--- config.mk ---
export PLATFORM = ihp-sg13g2
export DESIGN_NAME = sm_controller
export DESIGN_NICKNAME = d
export VERILOG_FILES = /design/src/rtl/sm_controller.sv
export SDC_FILE = /design/constraint.sdc
export NUM_CORES = 1
export LEC_CHECK = 0
export ABC_AREA = 1
export BUFFER_PORTS_ARGS = -buffer_cell sg13g2_buf_2
export CORE_MARGIN = 20
export CORE_UTILIZATION = 45
export DETAILED_ROUTE_END_ITERATION = 7
export PLACE_DENSITY = 0.84
export SLEW_MARGIN = 20
export SYNTH_ARGS = -nofsm -noshare
export SYNTH_HDL_FRONTEND = slang
export SYNTH_SLANG_ARGS = --single-unit
--- constraint.sdc ---
create_clock -name clk -period 1.15 [get_ports clk]
set_input_delay 0.115 -clock clk [delete_from_list [all_inputs] [get_ports clk]]
set_output_delay 0.115 -clock clk [all_outputs]
set_load 0.05 [all_outputs]
--- src/rtl/sm_controller.sv ---
// -----------------------------------------------------------------------------
// sm_controller
// Moore control FSM that sequences a register file and datapath for a small
// instruction set (MOV imm, MOV reg, ADD, CMP, AND, MVN).
//
// Ports
//   clk       in   rising-edge clock
//   reset     in   synchronous active-high reset
//   s         in   start request, honoured only while waiting
//   in[15:0]  in   instruction word, latched when s is accepted
//   w         out  ready, high only while waiting
//   readnum   out  register-file read index
//   writenum  out  register-file write index
//   write     out  register-file write enable (one cycle per writing instr)
//   loada/b/c out  datapath A/B/C register enables
//   loads     out  status register enable
//   asel      out  forces ALU A input to zero
//   vsel      out  write-back source select (0 = C, 1 = sximm8)
//   sximm8    out  sign-extended instr[7:0]
//   shift     out  instr[4:3]
//   aluop     out  instr[12:11]
// -----------------------------------------------------------------------------
module sm_controller (
    input  logic        clk,
    input  logic        reset,
    input  logic        s,
    input  logic [15:0] in,
    output logic        w,
    output logic [2:0]  readnum,
    output logic [2:0]  writenum,
    output logic        write,
    output logic        loada,
    output logic        loadb,
    output logic        loadc,
    output logic        loads,
    output logic        asel,
    output logic        vsel,
    output logic [15:0] sximm8,
    output logic [1:0]  shift,
    output logic [1:0]  aluop
);

    typedef enum logic [2:0] {
        S_WAIT,
        S_DECODE,
        S_GET_A,
        S_GET_B,
        S_ALU,
        S_WR_REG,
        S_WR_IMM
    } state_t;

    state_t      r_state;
    state_t      w_next;
    logic [15:0] r_instr;

    logic        r_w;
    logic [2:0]  r_readnum;
    logic [2:0]  r_writenum;
    logic        r_write;
    logic        r_loada;
    logic        r_loadb;
    logic        r_loadc;
    logic        r_loads;
    logic        r_asel;
    logic        r_vsel;

    logic [2:0]  w_opcode;
    logic [1:0]  w_op;
    logic [2:0]  w_rn;
    logic [2:0]  w_rd;
    logic [2:0]  w_rm;
    logic        w_is_mov_imm;
    logic        w_is_mov_reg;
    logic        w_is_mvn;
    logic        w_is_alu3;
    logic        w_is_cmp;

    assign w_opcode = r_instr[15:13];
    assign w_op     = r_instr[12:11];
    assign w_rn     = r_instr[10:8];
    assign w_rd     = r_instr[7:5];
    assign w_rm     = r_instr[2:0];

    assign w_is_mov_imm = (w_opcode == 3'b110) && (w_op == 2'b10);
    assign w_is_mov_reg = (w_opcode == 3'b110) && (w_op == 2'b00);
    assign w_is_mvn     = (w_opcode == 3'b101) && (w_op == 2'b11);
    // ADD, CMP and AND are the two-operand forms that need GET_A
    assign w_is_alu3    = (w_opcode == 3'b101) && (w_op != 2'b11);
    assign w_is_cmp     = (w_opcode == 3'b101) && (w_op == 2'b01);

    always_comb begin
        w_next = r_state;
        case (r_state)
            S_WAIT:   w_next = s ? S_DECODE : S_WAIT;
            S_DECODE: begin
                if (w_is_mov_imm)                 w_next = S_WR_IMM;
                else if (w_is_mov_reg || w_is_mvn) w_next = S_GET_B;
                else if (w_is_alu3)               w_next = S_GET_A;
                else                              w_next = S_WAIT;
            end
            S_GET_A:  w_next = S_GET_B;
            S_GET_B:  w_next = S_ALU;
            S_ALU:    w_next = w_is_cmp ? S_WAIT : S_WR_REG;
            S_WR_REG: w_next = S_WAIT;
            S_WR_IMM: w_next = S_WAIT;
            default:  w_next = S_WAIT;
        endcase
    end

    // Outputs are registered by decoding the state being entered. The
    // instruction register only changes on the WAIT->DECODE edge, where all
    // instruction-dependent outputs are zero, so r_instr is already the
    // latched value whenever it is used here.
    always_ff @(posedge clk) begin
        if (reset) begin
            r_state    <= S_WAIT;
            r_instr    <= '0;
            r_w        <= 1'b1;
            r_readnum  <= '0;
            r_writenum <= '0;
            r_write    <= 1'b0;
            r_loada    <= 1'b0;
            r_loadb    <= 1'b0;
            r_loadc    <= 1'b0;
            r_loads    <= 1'b0;
            r_asel     <= 1'b0;
            r_vsel     <= 1'b0;
        end else begin
            r_state <= w_next;
            if (r_state == S_WAIT && s)
                r_instr <= in;

            r_w        <= (w_next == S_WAIT);
            r_readnum  <= '0;
            r_writenum <= '0;
            r_write    <= 1'b0;
            r_loada    <= 1'b0;
            r_loadb    <= 1'b0;
            r_loadc    <= 1'b0;
            r_loads    <= 1'b0;
            r_asel     <= 1'b0;
            r_vsel     <= 1'b0;
            case (w_next)
                S_GET_A: begin
                    r_readnum <= w_rn;
                    r_loada   <= 1'b1;
                end
                S_GET_B: begin
                    r_readnum <= w_rm;
                    r_loadb   <= 1'b1;
                end
                S_ALU: begin
                    r_asel  <= w_is_mov_reg || w_is_mvn;
                    r_loadc <= !w_is_cmp;
                    r_loads <= w_is_cmp;
                end
                S_WR_REG: begin
                    r_writenum <= w_rd;
                    r_write    <= 1'b1;
                end
                S_WR_IMM: begin
                    r_writenum <= w_rn;
                    r_vsel     <= 1'b1;
                    r_write    <= 1'b1;
                end
                default: ;
            endcase
        end
    end

    assign w        = r_w;
    assign readnum  = r_readnum;
    assign writenum = r_writenum;
    assign write    = r_write;
    assign loada    = r_loada;
    assign loadb    = r_loadb;
    assign loadc    = r_loadc;
    assign loads    = r_loads;
    assign asel     = r_asel;
    assign vsel     = r_vsel;
    assign sximm8   = {{8{r_instr[7]}}, r_instr[7:0]};
    assign shift    = r_instr[4:3];
    assign aluop    = r_instr[12:11];

endmodule

-- Word-level counts from Yosys, hierarchy flattened
Index checks and enable logic that the tools add are counted.
- register bits: 33
- input port bits: 19
- output and inout bits: 34
- word-level logic and storage cells: 53
- equality and inequality tests: 15
- multiplexer cells: 12
- bitwise gates (word level): 1
- reduce and logical (&&, ||, !) cells: 13
- operators by type and width (operator ; number):
    $eq A3 B3 Y1 const B ; 6
    $pmux W3 S5 ; 1
    $eq A3 B2 Y1 const B ; 4
    $pmux W3 S2 ; 2
    $logic_and A1 B1 Y1 ; 6
    $logic_not A3 Y1 ; 2
    $mux W3 ; 2
    $mux W1 ; 5
    $eq A2 B2 Y1 const B ; 2
    $mux W2 ; 2
    $reduce_or A2 Y1 ; 2
    $eq A3 B1 Y1 const B ; 1
    $eq A2 B1 Y1 const B ; 1
    $logic_not A2 Y1 ; 1
    $ne A2 B2 Y1 const B ; 1
    $logic_not A1 Y1 ; 1
    $logic_or A1 B1 Y1 ; 1
    $not A1 Y1 ; 1

-- Depth between registers and ports, before layout
Gate-level depths: netlist of the first run.
- depth after elaboration: 9
- gate-level depth with buffers: 11
- depth with buffers taken out: 11

-- Least setup slack after synthesis of the first run
Ideal clock, no wire load.
- kind: register -> register
- from: register r_instr[13]
- to: register r_readnum[0] (netlist: readnum[0])
- library setup time: 0.118 ns
- arrival: 0.831 ns
- data required time: 1.032 ns
- setup slack: 0.201 ns
- stages on the path, launching flop included: 11
- path buffers: 0
- period minus slack after synthesis: 0.949 ns
- path through: dfrbpq_1 nand2_2 nor2_2 nand2_2 nand2_2 nand2_2 nor2b_2 nand4_1 nor2b_1 nor2b_1 nor2b_2
- longest elaborated chain between the ends: 8
- elaborated cells between the ends (all ways): 16
- those cells by class: eq/ne (4); mux (6); reduce/logical (6)
- RTL lines (item ; line ; text):
    start: declaration ; 55 ; logic [15:0] r_instr;
    start signal: assignment ; 132 ; r_instr <= in;
    $eq A3 B3 Y1, on equally long branches ; -- ;
    $logic_and A1 B1 Y1, on equally long branches ; 89, 86, 87 ;
    $mux W2 / $logic_or A1 B1 Y1 (equally long branches) ; 99, 98 ;
    $mux W2 ; 98 ; else if (w_is_mov_reg || w_is_mvn) w_next = S_GET_B;
    $mux W3 ; 97 ; if (w_is_mov_imm) w_next = S_WR_IMM;
    $pmux W3 S5 * ; 94 ; case (r_state)
    $eq A3 B2 Y1 ; 144 ; case (w_next)
    $pmux W3 S2 * ; 144 ;
    end signal: assignment ; 146 ; r_readnum <= w_rn;
    end signal: assignment ; 150 ; r_readnum <= w_rm;
    end: declaration ; 58 ; logic [2:0] r_readnum;
Every way passes the cells marked *; elsewhere a longest branch is shown, timed or not.
A chain may end at the register's enable or synchronous reset.

-- Worst setup path after layout of the first run
- from: register r_instr[15]
- to: register r_readnum[1] (netlist: readnum[1])
The elaborated chain is that of the path after synthesis.

==> results of run 1 <==
## cells in the mapped netlist
cell type  number  area (um^2)
dfrbpq_1       33         1620
inv_1          25          136
buf_1          22          160
a21oi_1        18          163
o21ai_1        16          145
nand2_1        11         79.8
nand2_2         8         87.1
nor2_1          7         50.8
nor2b_1         7         63.5
nand3_1         6         54.4
nor2_2          4         43.5
nor2b_2         4         50.8
a22oi_1         3         32.5
a21oi_2         2         29.0
buf_2           2         18.1
inv_2           2         14.5
nand2b_1        2         18.1
nor3_1          2         18.1
a221oi_1        1         14.5
inv_4           1         10.9
nand3b_1        1         12.7
nand4_1         1         10.9
tiehi           1         7.26
## worst max path at each step
stage                            from     endpoint  depth (start not counted)
after floorplan           r_instr[13]   readnum[0]                         10
after global placement     r_state[1]  r_instr[13]                          6
after detailed placement   r_state[1]   r_instr[0]                          6
after CTS                  r_state[1]   r_instr[0]                          6
after global routing      r_instr[13]   readnum[1]                         11
final                     r_instr[15]   readnum[1]                         11
## cell families after synthesis
logic type	Yosys count	share of synthesized area (%)
AO/OA/AOI/OAI	40	13.6
buffers and inverters	52	12.0
other	1	0.256
AND/OR/NAND/NOR	53	17.3
flip-flops	33	57.0
## power breakdown
part           switching [W]  internal [W]
clock               0.000276      0.000304
sequential         0.0000308       0.00161
combinational       0.000199     0.0000846
total               0.000505       0.00200
## layout make-up
cell class / count / share of cell area (%)
sequential: 33 / 44.5
tie: 33 / 6.56
timing repair buffer: 65 / 15.7
clock inverter: 7 / 1.04
multi-input combinational: 93 / 24.1
clock buffer: 9 / 3.58
inverter: 28 / 4.47
## registers in the layout (all words and copies together) (netlist names)
register / flops
r_instr: 16
r_state: 3
readnum: 3
writenum: 3
asel: 1
loada: 1
loadb: 1
loadc: 1
loads: 1
vsel: 1
w: 1
write: 1
## per-layer routing
layer	GRT usage [%]	share of wire [%]
Metal3	8.27	43
Metal2	14.2	56
Metal5	0	0
Metal4	0	1.1
## cell usage in the layout, fill, tap and decap left out
master     n
a21oi_1   18
a21oi_2    2
nand3b_1   1
nor2b_1    7
inv_2      3
dfrbpq_2   4
nand2_1   10
nor2_1     6
nand3_1    6
nor2_2     5
tiehi     33
inv_1     31
o21ai_1   16
nor3_1     2
a22oi_1    3
dfrbpq_1  29
buf_4      9
buf_2     57
a221oi_1   1
nand2b_1   2
buf_1      8
nor2b_2    4
nand4_1    1
inv_4      1
nand2_2    9
## worst reg2reg max path, stage by stage, from the launching register on
cell      delay [ps]
dfrbpq_2         220
nand2_2           60
nor2_2            60
nand2_2           80
nand2_2           50
nand2_2           60
nor2b_2           70
nand4_1          120
buf_2            120
nor2b_1           70
nor2b_1           50
nor2b_2           40
## what timing repair did
action                     CTS  global route
hold endpoints to repair     0             0
setup endpoints to repair    0            13
setup buffers                0             4
resized for setup            0             9
## through the flow
step	setup slack [ps]	setup TNS [ps]
6_report	39.6	0
5_1_grt	-65.0	-142
4_1_cts	23.9	0
3_5_place_dp	42.2	0
3_3_place_gp	83.2	0
2_1_floorplan	201	0
==> results.toml, run 1 <==
[run_status]
status = "completed"

[detailed_routing]
routedWlPerCell_um = 20.0
wl_metal3_um = 2290
wl_um = 5350
drc_errors = 0
dr.pass1.iters = 4
vias_per_cell = 4.68
wl_metal2_um = 3000
drt_iter0_markers = 56
dr_wl_metal4_um = 57
ant_nets = 0
via_count = 1253

[global_routing]
grt_max_degree = 9
grt_pass1_vias = 1297
grt_usage_pct = 5.43
grt_overflow = 0
antenna_found_initial = 0
grt_pass1_wl_um = 8120

[worst_hold_path]
min_from = "in[13]"
hold_class = "in -> reg"
hold_depth = 3
min_to = "r_instr[13]"

[logic_synthesis]
synth-seq-cells = 33
ys_seq_area_share_pct = 57.0
netlist_instances = 179
synthDistinctLibCells = 23
synth_area_um2 = 2840
yosys_warnings = 1
post_synth.cell_area_avg_um2 = 15.9

[cts]
path_clk_slew_ps = 40
cts_max_level = 3
cts_tree = "built"
cts.sinks = 33
clock_latency_ps = 220
root_buffer = "buf_4"
cts-buffers-inserted = 9
postCtsHoldBufs = 0
clockBufferDepth = 2

[critical_path]
critical_path_class = "reg -> reg"
worstRegToRegCells = 11
worstPathCellList = "nand2_2 > nor2_2 > nand2_2 > nand2_2 > nand2_2 > nor2b_2 > nand4_1 > buf_2 > nor2b_1 > nor2b_1 > nor2b_2"
r2r-start = "r_instr[15]"
worstPathArrival_ps = 1220
critPathMostFrequentCell = "nand2_2"
cp_top_family = "simple AND/OR/NAND/NOR gates"
r2r-end = "readnum[1]"
endpoint_kind = "register"
worst-path-buf-inv = 1
critPathLaunchType = "register"
reg2reg_setup_slack_ps = 40
cpMaxStageDelayCell = "dfrbpq_2"
crit_fanout = 4
slowest_delay_ps = 220
worstPathRequired_ps = 1260

[cells_and_area]
multi_input_area_um2 = 882
final_area_um2 = 3650
regArea_um2 = 1620
nets = 282
fill_cells = 325
antenna_cells = 0
syn_to_final_growth_pct = 28.7
drive_above_1_share_pct = 35.1
final_cells = 268
fin_util_pct = 61.0

[sta]
relSlewSlack_pct = 93.7
fin_worst_hold_slack_ps = 55.4
hold_viol = 0
finClkSkew_ps = 3.71
max_freq_ghz = 0.901
drv_fanout = 0
finalMaxSlewViolations = 0
max_slew.worst_pin.slew_ps = 157
timing.final.crit_share_pct = 96.6
setup_viol = 0
rsz0062_at_grt = "yes"
period_minus_slack_ps = 1110

[power_and_ir_drop]
leakage_nw = 164
p_per_area_nw_per_um2 = 687
total_power_w = 0.00251
vdd_drop_max_uv = 7500

[job]
cap_violations = 0

[place]
placed_cells = 248
postPlaceCellArea_um2 = 3430
place.port_buffers = 52
gp_congestion = 0.535
dp_hpwl_um = 4170

[floorplanning]
die_x_um = 119
rows = 20
die-area_um2 = 14300
start_util_pct = 47.4
taps = 0
io_pins = 53
chipHeight_um = 119
coreArea_um2 = 5990
Note: power is estimated with default switching activity, not from simulation.
==> run 2, diff against run 1 <==
CORE_MARGIN = default   (was 20)
==> run 2 against run 1 <==
Net effect:
- die area shrank 8.2%
- critical endpoint is now readnum[2]
- highest routed layer is now Metal5
- register-to-register slack gained 50 ps
- first-iteration DRC count grew 5.4%
- largest power group unchanged
- non-clock buffer count grew 3
- design area grew 0.30%
- routed wire length shrank 5.3%
- hold slack gained 4.0 ps
- fmax grew 4.6%
- largest cell class unchanged
- count of clock-buffer cells in the layout is the same
==> results.toml, run 2 (synthesis results as in run 1) <==
[place]
place.port_buffers = 52
dpl_worst_slack_ps = 17.1
placed_cells = 249
dp_hpwl_um = 4040
gp_congestion = 0.513
postPlaceCellArea_um2 = 3440

[sta]
hold_viol = 0
max_slew.worst_pin.slew_ps = 154
finalSetupTns_ps = 0
period_minus_slack_ps = 1060
finClkSkew_ps = 3.86
finalMaxSlewViolations = 0
fin_worst_hold_slack_ps = 59.4
max_freq_ghz = 0.942
drv_fanout = 0
rsz0062_at_grt = "yes"
setup_viol = 0
relSlewSlack_pct = 93.8
setup_ws_ps = 88.2
timing.final.crit_share_pct = 92.3

[power_and_ir_drop]
vdd_drop_max_uv = 4330
p_per_area_nw_per_um2 = 683
switching_share_pct = 19.9
seqPwrFrac_pct = 65.7
p_comb_share_pct = 11.3
pwr-share-clk_pct = 23.1
p_int_w = 0.00200
leakage_nw = 159
switching_power_w = 0.000498

[critical_path]
crit_fanout = 4
r2r-end = "readnum[2]"
endpoint_kind = "register"
cp_top_family = "simple AND/OR/NAND/NOR gates"
cp_num_cells = 10
worstPathArrival_ps = 1160
critical_path_class = "reg -> reg"
critPathLaunchType = "register"
worst-path-buf-inv = 0
worstRegToRegCells = 10
r2r-start = "r_instr[15]"
worstPathCellList = "nand2_2 > nor2_2 > nand2_2 > nand2_2 > nand2_2 > nor2b_2 > nand4_1 > nor2b_1 > nor2b_1 > nor2b_2"
cp-startpoint = "r_instr[15]"
setup.worst_path.end = "readnum[2]"
critPathMostFrequentCell = "nand2_2"
reg2reg_setup_slack_ps = 90
slowest_delay_ps = 210
worstPathRequired_ps = 1250
cpMaxStageDelayCell = "dfrbpq_2"

[cells_and_area]
syn_to_final_growth_pct = 29.1
final_area_um2 = 3660
drive_above_1_share_pct = 32.8
antenna_cells = 0
mostFrequentLayoutCells = "54 x buf_2, 33 x tiehi, 32 x inv_1"
final_common_cell = "buf_2"
nets = 285
largest-register = "r_instr"
final_cells = 271
largest_register_ffs = 16

[global_routing]
grt_pass1_wl_um = 7900
antenna_found_initial = 0
grt_overflow = 0
grt_usage_pct = 5.73
grt_pass1_vias = 1294
grt_max_degree = 9

[floorplanning]
taps = 0
io_pins = 53
chipHeight_um = 114
die_x_um = 114
rows = 20
coreArea_um2 = 5950
die-area_um2 = 13100
start_util_pct = 47.7

[detailed_routing]
vias_per_cell = 4.61
wl_um = 5070
via_count = 1248
dr.pass1.iters = 4
drt_iter0_markers = 59
drc_errors = 0
ant_nets = 0
routedWlPerCell_um = 18.7

[cts]
path_clk_slew_ps = 40
cts-buffers-inserted = 9
cts_max_level = 3
cts.sinks = 33
clock_latency_ps = 220
clockBufferDepth = 2
root_buffer = "buf_4"
cts_tree = "built"

[job]
cap_violations = 0

[worst_hold_path]
hold_class = "in -> reg"

[run_status]
status = "completed"
run 2: per-layer routing:
metal / GRT usage (%) / vias to the layer above / routed length (um)
Metal2: 15.0 / 493 / 2900
Metal1: - / 722 / -
Metal4: 0.147 / 2 / 117
Metal5: 0 / - / 2
Metal3: 8.58 / 31 / 2050
run 2: stage by stage:
step | power (W) | utilization (%)
after floorplan | 0.00186 | -
after global placement | 0.00193 | 57.8
after detailed placement | 0.00193 | 57.8
after CTS | 0.00251 | 60.6
after global routing | 0.00261 | 61.6
final | 0.00250 | 61.6
run 2: worst min path at each step:
stage | startpoint | endpoint | slack, ps | depth (start not counted)
CTS | in[3] | r_instr[3] | 50 | 3
global placement | in[9] | r_instr[9] | 280 | 3
detailed placement | in[3] | r_instr[3] | 280 | 3
global route | in[13] | r_instr[13] | 40 | 3
floorplan | reset | r_state[0] | 170 | 1
finish | in[3] | r_instr[3] | 60 | 3
run 2: repair_timing:
action / 4_1_cts / 5_1_grt
setup buffers: 0 / 6
gates resized for setup: 0 / 6
endpoints found under the setup margin: 0 / 13
hold buffers: 0 / 0
hold endpoints to repair: 0 / 0
run 2: final cells by class:
type / count / area (um^2)
fillers: 332 / 2290
flip-flops and latches: 33 / 1620
multi-input cells: 93 / 878
repair buffers: 68 / 591
tie cells: 33 / 240
inverters: 28 / 161
clock buffers: 9 / 131
clock inverters: 7 / 38.1
run 2: worst reg2reg max path: cells and delay by family, from the launching register on:
family / cells / stage delay (ps)
flops: 1 / 210
simple gates: 10 / 730
run 2: power by group through the flow:
stage / logic (W) / registers (W) / clock network (W)
global placement: 0.000271 / 0.00166 / 0
detailed placement: 0.000275 / 0.00166 / 0
CTS: 0.000276 / 0.00164 / 0.000595
finish: 0.000282 / 0.00164 / 0.000577
floorplan: 0.000203 / 0.00165 / 0
global route: 0.000306 / 0.00165 / 0.000654
==> run 3, diff against run 2 <==
--- a/config.mk
+++ b/config.mk
@@ -12,3 +12,2 @@
 export PLACE_DENSITY = 0.84
-export SLEW_MARGIN = 20
 export SYNTH_ARGS = -nofsm -noshare
==> constraint.sdc (replaced) <==
create_clock -name clk -period 1.15 [get_ports clk]
set_input_delay 0.1725 -clock clk [delete_from_list [all_inputs] [get_ports clk]]
set_output_delay 0.1725 -clock clk [all_outputs]
set_load 0.05 [all_outputs]
==> run 3 against run 2 <==
Net effect:
- critical path depth decreased by 3
- sequential cell count unchanged
- via count increased by 2.9%
- hold slack improved by 57 ps
- first-iteration DRC count increased by 6.8%
- largest cell class unchanged
- highest routed layer is now Metal4
==> results.toml, run 3 (synthesis results as in run 1) <==
[detailed_routing]
ant_nets = 0
routedWlPerCell_um = 18.5
drt_iter0_markers = 63
via_count = 1284
vias_per_cell = 4.67
wl_um = 5090
wl_metal3_um = 2130
drc_errors = 0
dr.pass1.iters = 4
wl_metal2_um = 2880
dr_wl_metal4_um = 70

[cts]
cts-buffers-inserted = 9
cts_max_level = 3
clockBufferDepth = 2
root_buffer = "buf_4"
clock_latency_ps = 210
cts_tree = "built"
cts.sinks = 33
path_clk_slew_ps = 40

[cells_and_area]
final_common_cell = "buf_2"
largest_register_ffs = 16
drive_above_1_share_pct = 34.5
syn_to_final_growth_pct = 30.8
largest-register = "r_instr"
nets = 289
final_cells = 275
antenna_cells = 0
mostFrequentLayoutCells = "56 x buf_2, 33 x tiehi, 31 x inv_1"

[critical_path]
critPathLaunchType = "register"
worstPathCellList = "inv_1 > nand3_1 > nand3_1 > a21oi_2 > nand3_1 > nand2b_2 > nor2b_2"
worstRegToRegCells = 7
crit_fanout = 4
endpoint_kind = "register"
worstPathRequired_ps = 1250
r2r-start = "r_instr[12]"
r2r-end = "readnum[2]"
cpMaxStageDelayCell = "dfrbpq_1"
reg2reg_setup_slack_ps = 80
critical_path_class = "reg -> reg"
slowest_delay_ps = 220
setup.worst_path.end = "readnum[2]"
worstPathArrival_ps = 1170
cp-startpoint = "r_instr[12]"
critPathMostFrequentCell = "nand3_1"

[power_and_ir_drop]
leakage_nw = 161
p_per_area_nw_per_um2 = 674
total_power_w = 0.00250
vdd_drop_max_uv = 9860

[sta]
finClkSkew_ps = 3.11
relSlewSlack_pct = 92.2
drv_fanout = 0
setup_viol = 0
period_minus_slack_ps = 1070
hold_viol = 0
max_slew.worst_pin.slew_ps = 196
max_freq_ghz = 0.931
timing.final.crit_share_pct = 93.4
finalMaxSlewViolations = 0

[floorplanning]
die_x_um = 114
start_util_pct = 47.7
rows = 20
taps = 0
die-area_um2 = 13100
io_pins = 53
chipHeight_um = 114
coreArea_um2 = 5950

[global_routing]
antenna_found_initial = 0
grt_pass1_wl_um = 7680
grt_max_degree = 9
grt_usage_pct = 5.40
grt_pass1_vias = 1303
grt_overflow = 0

[place]
gp_congestion = 0.511
dp_hpwl_um = 4030
place.port_buffers = 52
placed_cells = 248

[run_status]
status = "completed"

[worst_hold_path]
hold_class = "in -> reg"

[job]
cap_violations = 0
==> run 3: metrics by stage <==
step	hold slack (ps)	setup slack, ps	setup TNS, ps	utilization (%)	cell area [um^2]
floorplan	225	201	0	-	3070
finish	117	75.4	0	62.3	3710
global placement	329	52.3	0	57.7	3430
global route	95.0	-5.51	-5.51	62.3	3710
detailed placement	328	37.7	0	57.7	3430
CTS	110	24.8	0	60.5	3600
==> run 3: power by group <==
group / total (W) / internal (W) / switching, W
registers: 0.00164 / 0.00161 / 0.0000292
clock network: 0.000574 / 0.000304 / 0.000269
logic: 0.000284 / 0.0000870 / 0.000197
total: 0.00250 / 0.00200 / 0.000496
==> run 3: what timing repair did <==
action | CTS | global route
setup endpoints to repair | 0 | 14
hold buffers | 0 | 0
gates resized for setup | 0 | 10
hold endpoints to repair | 0 | 0
setup buffers | 0 | 11
==> run 3: how the worst min path moves through the flow <==
stage / start / end / cells after the start
after floorplan: reset / r_state[0] / 1
after global placement: r_instr[3] / r_instr[3] / 2
after detailed placement: r_instr[14] / r_instr[14] / 2
after CTS: in[4] / r_instr[4] / 3
after global routing: in[6] / r_instr[6] / 3
final: in[4] / r_instr[4] / 3
==> run 3: metal layers <==
metal   vias to the layer above  share of wire, %  track usage (%)
Metal1                      728                 -                -
Metal2                      542                57             14.0
Metal3                       14                42             8.30
Metal4                        0               1.4                0
Metal5                        -                 0                0
==> run 3: final cells by class <==
class / instances / area, um^2
clock inverters: 7 / 38.1
inverters: 28 / 163
clock buffers: 9 / 131
flip-flops and latches: 33 / 1620
repair buffers: 72 / 624
fillers: 311 / 2240
multi-input cells: 93 / 891
tie cells: 33 / 240
==> run 3: critical path: cells and delay by family, from the launching register on <==
| kind | cells | cell delay, ps |
|---|---|---|
| compound gates | 1 | 120 |
| flops | 1 | 220 |
| buf+inv | 1 | 80 |
| simple gates | 5 | 550 |
